--- src/rtl/regfile_2r1w_clr.sv ---
// regfile_2r1w_clr: DEPTH x WIDTH register file, 1 write / 2 registered reads,
// write-to-read bypass, range guard, sequential clear FSM. Option: REGFILE_PARITY_EN.
module regfile_2r1w_clr #(
  parameter int WIDTH = 8,
  parameter int DEPTH = 8,
  parameter int AW    = 3
) (
  input  logic             clk,
  input  logic             reset,
  input  logic             wr_en,
  input  logic [AW-1:0]    wr_addr,
  input  logic [WIDTH-1:0] wr_data,
  input  logic             rd_en_a,
  input  logic [AW-1:0]    rd_addr_a,
  output logic [WIDTH-1:0] rd_data_a,
  output logic             rd_valid_a,
  input  logic             rd_en_b,
  input  logic [AW-1:0]    rd_addr_b,
  output logic [WIDTH-1:0] rd_data_b,
  output logic             rd_valid_b,
  input  logic             clr_req,
`ifdef REGFILE_PARITY_EN
  input  logic             pinj,
`endif
  output logic             busy,
  output logic             clr_done,
  output logic             rd_perr_a,
  output logic             rd_perr_b
);

  typedef enum logic [1:0] {IDLE, CLEAR, DONE} state_t;

  localparam logic [AW:0]   DEPTH_W = (AW+1)'(DEPTH);
  localparam logic [AW-1:0] LAST    = AW'(DEPTH - 1);

  state_t           state;
  logic [AW-1:0]    ptr;
  logic [WIDTH-1:0] mem [DEPTH];

  logic             clearing;
  logic             wr_ok;
  logic             ok_a, ok_b;
  logic             byp_a, byp_b;
  logic [WIDTH-1:0] nxt_a, nxt_b;

  assign clearing = (state == CLEAR);
  assign wr_ok    = wr_en && !clearing && ({1'b0, wr_addr} < DEPTH_W);
  assign ok_a     = ({1'b0, rd_addr_a} < DEPTH_W);
  assign ok_b     = ({1'b0, rd_addr_b} < DEPTH_W);
  assign byp_a    = wr_ok && (rd_addr_a == wr_addr);
  assign byp_b    = wr_ok && (rd_addr_b == wr_addr);

  // Read data selection: a clearing file reads as zero, bypass beats storage.
  always_comb begin
    nxt_a = '0;
    nxt_b = '0;
    if (!clearing && ok_a) nxt_a = byp_a ? wr_data : mem[rd_addr_a];
    if (!clearing && ok_b) nxt_b = byp_b ? wr_data : mem[rd_addr_b];
  end

  // Storage: reset and clear zero words, otherwise the guarded write lands.
  always_ff @(posedge clk) begin
    if (reset) begin
      for (int i = 0; i < DEPTH; i++) mem[i] <= '0;
    end else if (clearing) begin
      mem[ptr] <= '0;
    end else if (wr_ok) begin
      mem[wr_addr] <= wr_data;
    end
  end

  // Clear sequencer: IDLE -> CLEAR (DEPTH cycles) -> DONE -> IDLE.
  always_ff @(posedge clk) begin
    if (reset) begin
      state    <= IDLE;
      ptr      <= '0;
      busy     <= 1'b0;
      clr_done <= 1'b0;
    end else begin
      unique case (state)
        IDLE: begin
          clr_done <= 1'b0;
          if (clr_req) begin
            state <= CLEAR;
            ptr   <= '0;
            busy  <= 1'b1;
          end
        end
        CLEAR: begin
          if (ptr == LAST) begin
            state    <= DONE;
            busy     <= 1'b0;
            clr_done <= 1'b1;
          end else begin
            ptr <= ptr + 1'b1;
          end
        end
        DONE: begin
          state    <= IDLE;
          clr_done <= 1'b0;
        end
        default: begin
          state    <= IDLE;
          busy     <= 1'b0;
          clr_done <= 1'b0;
        end
      endcase
    end
  end

  // Port A: one-cycle read pipeline, data holds when idle.
  always_ff @(posedge clk) begin
    if (reset) begin
      rd_data_a  <= '0;
      rd_valid_a <= 1'b0;
    end else begin
      rd_valid_a <= rd_en_a;
      if (rd_en_a) rd_data_a <= nxt_a;
    end
  end

  // Port B: one-cycle read pipeline, data holds when idle.
  always_ff @(posedge clk) begin
    if (reset) begin
      rd_data_b  <= '0;
      rd_valid_b <= 1'b0;
    end else begin
      rd_valid_b <= rd_en_b;
      if (rd_en_b) rd_data_b <= nxt_b;
    end
  end

`ifdef REGFILE_PARITY_EN
  logic par [DEPTH];
  logic perr_a_n, perr_b_n;

  assign perr_a_n = ok_a && !byp_a && !clearing &&
                    (par[rd_addr_a] != ^mem[rd_addr_a]);
  assign perr_b_n = ok_b && !byp_b && !clearing &&
                    (par[rd_addr_b] != ^mem[rd_addr_b]);

  // Parity storage follows the data writes; pinj corrupts it for test.
  always_ff @(posedge clk) begin
    if (reset) begin
      for (int i = 0; i < DEPTH; i++) par[i] <= 1'b0;
    end else if (clearing) begin
      par[ptr] <= 1'b0;
    end else if (wr_ok) begin
      par[wr_addr] <= (^wr_data) ^ pinj;
    end
  end

  // Parity error flags pulse alongside rd_valid.
  always_ff @(posedge clk) begin
    if (reset) begin
      rd_perr_a <= 1'b0;
      rd_perr_b <= 1'b0;
    end else begin
      rd_perr_a <= rd_en_a && perr_a_n;
      rd_perr_b <= rd_en_b && perr_b_n;
    end
  end
`else
  assign rd_perr_a = 1'b0;
  assign rd_perr_b = 1'b0;
`endif

endmodule

--- config.mk ---
export PLATFORM = ihp-sg13g2
export DESIGN_NAME = regfile_2r1w_clr
export DESIGN_NICKNAME = d
export VERILOG_FILES = /design/src/rtl/regfile_2r1w_clr.sv
export SDC_FILE = /design/constraint.sdc
export NUM_CORES = 1
export LEC_CHECK = 0
export BUFFER_PORTS_ARGS = -buffer_cell sg13g2_buf_4
export CAP_MARGIN = 0
export CORE_ASPECT_RATIO = 2
export CORE_MARGIN = 20
export CORE_UTILIZATION = 35
export DETAILED_ROUTE_END_ITERATION = 12
export PLACE_DENSITY = 0.64
export SETUP_SLACK_MARGIN = 0.02
export SYNTH_ARGS = -nofsm -noshare
export SYNTH_HDL_FRONTEND = slang
export SYNTH_SLANG_ARGS = --single-unit
--- constraint.sdc ---
create_clock -name clk -period 2.6 [get_ports clk]
set_input_delay 0.26 -clock clk [delete_from_list [all_inputs] [get_ports clk]]
set_output_delay 0.26 -clock clk [all_outputs]
set_load 0.005 [all_outputs]
==> results_dict.tcl, run 1 <==
set metrics [dict create \
    viasPerCell 6.55 \
    syn_inst 504 \
    cap_violations 0 \
    cts_hold_buf 0 \
    ys_types 36 \
    fmax_ghz 0.664 \
    core_area_um2 26100 \
    critical_path.max_fanout 8 \
    netlist_area_um2 9390 \
    path_buf_inv 0 \
    dieWidth_um 156 \
    rsz0062_at_grt "no" \
    wl_metal4_um 1150 \
    cts_tree "built" \
    drv_fanout 0 \
    ys_seq_elements 89 \
    worstSetupEndpointType "flip-flop" \
    post-cts-setup-buffers 0 \
    first_pass_iters 5 \
    synth.avg_cell_area_um2 18.6 \
    path_cells "nor2b_2 > nor4_2 > o21ai_1 > a21o_1" \
    tightestPinTransition_ns 0.620 \
    final.setup.tns_ns 0 \
    power_leakage_nw 996 \
    cpLargestDelayFamily "compound AO/OA/AOI/OAI gates" \
    powerDensity_nw_per_um2 317 \
    ir_worst_vdd_mv 4.41 \
    dominantRegCellSynth "dfrbpq_1" \
    cts_sinks 89 \
    cts_buffers 25 \
    wire_per_inst_um 30.8 \
    crit_arrival_ns 1.67 \
    antenna_cells 0 \
    grt_max_degree 9 \
    finalNetCount 669 \
    cp_slowest_stage_delay_ns 0.51 \
    crit_type "reg2reg" \
    insertion_delay_ns 0.28 \
    htreeDepth 4 \
    seq_area_frac_synth_pct 46.5 \
    timing.rr.start "state[0]$_SDFFE_PP0P_" \
    crit_start "state[0]$_SDFFE_PP0P_" \
    numPortBuffers 42 \
    drc 0 \
    track_usage_pct 6.52 \
    finalHoldViolCount 0 \
    relSlewSlack_pct 75.3 \
    detail-route-antenna-nets 0 \
    nFillCells 1585 \
    area_delta_synth_final_pct 18.4 \
    dieArea_um2 42300 \
    antenna_found_initial 0 \
    clk_pin_slew_ns 0.03 \
    wl_metal3_um 7210 \
    floorplan.initialDensity_pct 35.9 \
    clockRootBuffer "buf_8" \
    grt_overflow 0 \
    wl_um 20100 \
    yosysWarnings 1 \
    drive_gt1_share_pct 12.7 \
    hold_start "rd_en_a" \
    gp_congestion 0.478 \
    skew_ns 0.00509 \
    grt_pass1_wl_um 30200 \
    taps 0 \
    cts_buffer_depth 3 \
    final_core_utilization_pct 42.5 \
    cpMaxStageDelayCell "o21ai_1" \
    grt_pass1_vias 4086 \
    period_share_pct 57.9 \
    wl_metal2_um 11700 \
    setup_violations 0 \
    via_count 4267 \
    die_h_um 272 \
    outcome "complete, no violations" \
    maxSlewViolCount 0 \
    cp-start-kind "flip-flop" \
    final_cell_mix "dfrbpq_1, tiehi, o21ai_1" \
    drt_iter0_drc 278 \
    crit_required_ns 2.76 \
    num_io_pins 45 \
    final.min_clock_period_ns 1.51 \
    cts_resized 0 \
    num_rows 60 \
    hold_path_class "in2reg" \
    hpwlAfterDp_um 16200 \
]
-- sequential cells by signal, summed over array words and instances, names as in the netlist --
signal	cells
mem	64
rd_data_a	8
rd_data_b	8
ptr	3
state	2
busy	1
clr_done	1
rd_valid_a	1
rd_valid_b	1
-- cell usage after synthesis, types with 2 or more instances --
master / number / area, um^2
a21oi_2: 3 / 43.5
buf_1: 13 / 94.3
nand3_1: 7 / 63.5
or3_1: 2 / 25.4
nor2b_2: 2 / 25.4
nor2_1: 26 / 189
and2_1: 9 / 81.6
nor3_1: 12 / 109
nand2b_1: 30 / 272
inv_1: 4 / 21.8
nand4_1: 3 / 32.7
a21o_1: 34 / 432
buf_8: 6 / 142
buf_4: 6 / 87.1
nand3b_1: 3 / 38.1
a21oi_1: 20 / 181
buf_2: 18 / 163
a22oi_1: 33 / 358
nor2_2: 6 / 65.3
nor2b_1: 30 / 272
o21ai_1: 62 / 562
dfrbpq_1: 89 / 4360
nand2b_2: 2 / 29.0
mux4_1: 32 / 1220
nand2_1: 36 / 261
xnor2_1: 6 / 87.1
-- layer usage --
metal / global-route usage [%] / up-vias / part of all wire (%)
Metal4: 0.0649 / 2 / 5.7
Metal1: - / 2115 / -
Metal2: 19.3 / 1980 / 58
Metal3: 8.01 / 170 / 36
Metal5: 0 / - / 0.020
-- path summary, 6_finish.rpt --
kind / endpoint / slack (ns) / cells past startpoint
worst max-delay path: mem[4][5]$_SDFFCE_PN0P_ / 1.09 / 4
worst min-delay path: rd_valid_a$_SDFF_PP0_ / 0.15 / 2
worst max register to register: mem[4][5]$_SDFFCE_PN0P_ / 1.09 / 4
worst min register to register: clr_done$_SDFFE_PP0P_ / 0.30 / 2
-- cell families after synthesis --
family | Yosys count | synth area share (%)
simple gates | 173 | 16.4
mux | 33 | 13.2
other cells | 2 | 0.155
buf+inv | 48 | 5.90
flops | 89 | 46.5
xor+xnor | 6 | 0.928
compound gates | 153 | 17.0
-- per-stage QoR --
stage	cells	total power [W]	hold WS (ns)	cell area (um^2)	setup slack [ns]
after detailed placement	619	0.00215	0.301	10300	0.939
after floorplan	593	0.00209	0.283	10000	1.52
after global routing	651	0.00361	0.122	11100	0.942
final	651	0.00353	0.148	11100	1.09
after global placement	619	0.00214	0.293	10300	1.02
after CTS	651	0.00353	0.129	11100	1.11
-- area by class of cell --
cell class,count,area (um^2),share of cell area (%)
Multi-Input combinational cell,365,4460,40.1
Timing Repair Buffer,70,813,7.31
Inverter,4,21.8,0.196
Tie cell,91,660,5.94
Sequential cell,89,4360,39.2
Clock inverter,7,38.1,0.343
Clock buffer,25,764,6.87
-- power breakdown --
part / switching [W] / internal [W]
logic: 0.000135 / 0.000112
registers: 0.00000976 / 0.00188
clock network: 0.000461 / 0.000932
No activity file was read; power rests on OpenSTA's default activity.
==> inputs of run 2 (changes only) <==
ABC_AREA = 1   (was default)
clock period = 1.6 ns   (was 2.6 ns; I/O delays follow)
==> run 2 against run 1 <==
The flow now finishes with violations (fanout limit). Setup slack got worse by 0.97 ns. Flip-flop and latch count unchanged. Global-route usage grew 1.1 points. Count of clock-buffer cells in the layout down 8. Synthesized area rose by 5.3%. Synthesized cell count rose by 48%. Via count grew 28%. Cell area increased by 7.8%. Non-clock buffer count is 31 higher. First-iteration DRC count grew 57%.
==> results_dict.tcl, run 2 <==
set metrics [dict create \
    synth-xor-area-share_pct 0.881 \
    cap_violations 0 \
    ys_seq_elements 89 \
    dieArea_um2 44100 \
    critical_path.max_fanout 8 \
    grt_pass1_vias 5062 \
    wl_um 24400 \
    hpwlAfterDp_um 19900 \
    hold_path_class "in2reg" \
    detail-route-antenna-nets 0 \
    placed_cell_area_um2 11200 \
    ys_types 27 \
    wl_metal4_um 2110 \
    final_cell_area_um2 12000 \
    antenna_found_initial 0 \
    area_delta_synth_final_pct 21.2 \
    skew_ns 0.00784 \
    syn_inst 748 \
    violations "fanout limit" \
    finalNetCount 942 \
    synthSimpleGateAreaFrac_pct 43.5 \
    synth_comb_area_leader "simple AND/OR/NAND/NOR gates" \
    setup_violations 0 \
    die_h_um 278 \
    final.min_clock_period_ns 1.48 \
    taps 0 \
    dominantRegCellSynth "dfrbpq_1" \
    htreeDepth 4 \
    final_cell_mix "nand2_1, nand3_1, dfrbpq_1, tiehi, buf_1" \
    maxSlewViolCount 0 \
    synth.avg_cell_area_um2 13.2 \
    cts_sinks 89 \
    powerDensity_nw_per_um2 482 \
    wl_metal2_um 13800 \
    fin_ws_ns 0.121 \
    worstSetupEndpointType "flip-flop" \
    wire_per_inst_um 26.4 \
    numPortBuffers 42 \
    num_rows 62 \
    dieWidth_um 159 \
    drc 0 \
    drv_fanout 1 \
    synthMuxAreaShare_pct 0 \
    crit_type "in2reg" \
    track_usage_pct 7.67 \
    final_core_utilization_pct 43.1 \
    netlist_area_um2 9880 \
    first_pass_iters 5 \
    antenna_cells 0 \
    clk_pin_slew_ns 0.03 \
    floorplan.initialDensity_pct 35.6 \
    ir_worst_vdd_mv 9.80 \
    layout_commonest_cell "nand2_1" \
    holdWs_ns 0.0858 \
    cts_buffers 17 \
    drt_iter0_drc 436 \
    seq_area_frac_synth_pct 44.1 \
    cts_tree "built" \
    final.setup.tns_ns 0 \
    crit_required_ns 1.78 \
    largest_register_ffs 64 \
    tightestPinTransition_ns 0.278 \
    grt_pass1_wl_um 36800 \
    place_ws_ns 0.200 \
    num_io_pins 45 \
    relSlewSlack_pct 88.9 \
    yosysTopAreaCell "dfrbpq_1" \
    synth_compound_area_share_pct 3.96 \
    core_area_um2 27800 \
    drive_gt1_share_pct 11.5 \
    yosysWarnings 1 \
    via_count 5464 \
    viasPerCell 5.91 \
    post-synth-top-count-cell "nand2_1" \
    gp_congestion 0.518 \
    clockRootBuffer "buf_8" \
    cts_buffer_depth 2 \
    rsz0062_at_grt "no" \
    fmax_ghz 0.676 \
    synth_top_cell_area_share_pct 44.1 \
    regMostFlops "mem" \
    crit_arrival_ns 1.66 \
    insertion_delay_ns 0.30 \
    grt_overflow 0 \
    cts_resized 0 \
    wl_metal3_um 8450 \
    biggestRegsByFlops "mem x64, rd_data_a x8, rd_data_b x8" \
    synth_area_leaders "dfrbpq_1, nand2_1, nand3_1" \
    power_leakage_nw 1020 \
    cp-start-kind "input port" \
    outcome "complete, but fails checks" \
    finalHoldViolCount 0 \
    yosys-top-cells-count "nand2_1, nand3_1, dfrbpq_1" \
    grt_max_degree 17 \
    period_share_pct 92.4 \
]
[run 2: layout make-up]
type,count,area [um^2]
inverters,41,327
fillers,1824,15800
clock inverters,7,38.1
repair buffers,101,1070
tie cells,91,660
clock buffers,17,749
flip-flops and latches,89,4360
multi-input cells,578,4780
[run 2: cells by family after synthesis]
family,after synthesis
other,2
AND/OR/NAND/NOR,530
buffers and inverters,79
AO/OA/AOI/OAI,42
flip-flops,89
XOR/XNOR,6
[run 2: where the power goes]
group / switching [W] / total (W) / internal (W)
clock network: 0.000732 / 0.00224 / 0.00151
logic: 0.000295 / 0.000446 / 0.000151
registers: 0.0000213 / 0.00309 / 0.00307
total: 0.00105 / 0.00578 / 0.00473
[run 2: worst max-delay path, cell delays in order]
cell	delay (ns)
dlygate4sd3_1	0.36
buf_4	0.11
inv_16	0.03
buf_2	0.11
buf_1	0.12
o21ai_1	0.11
a21oi_2	0.17
nand2_2	0.14
buf_2	0.18
inv_8	0.06
nand2_1	0.05
nand2_1	0.05
[run 2: through the flow]
step                power, W  instances
floorplan            0.00339        837
global placement     0.00356        899
detailed placement   0.00356        899
global route         0.00595        924
CTS                  0.00581        923
finish               0.00578        924
[run 2: repair_timing]
action | CTS | global route
hold endpoints to repair | 0 | 1
setup buffers | 0 | 0
hold buffers | 0 | 1
[run 2: path summary, 6_finish.rpt]
kind	startpoint	endpoint	slack [ns]	depth (start not counted)
max	reset	mem[0][1]$_SDFFCE_PN0P_	0.12	12
min	rd_en_b	rd_data_b[1]$_SDFFE_PP0P_	0.09	4
max reg2reg	state[1]$_SDFFE_PP0P_	mem[0][1]$_SDFFCE_PN0P_	0.20	10
min reg2reg	clr_done$_SDFFE_PP0P_	clr_done$_SDFFE_PP0P_	0.29	2
[run 2: layer usage]
metal   GRT usage (%)  vias to the layer above  share of wire (%)
Metal5              0                        -                  0
Metal4          0.405                        0                8.7
Metal3           8.98                      240                 35
Metal2           23.2                     2466                 57
Metal1              -                     2758                  -
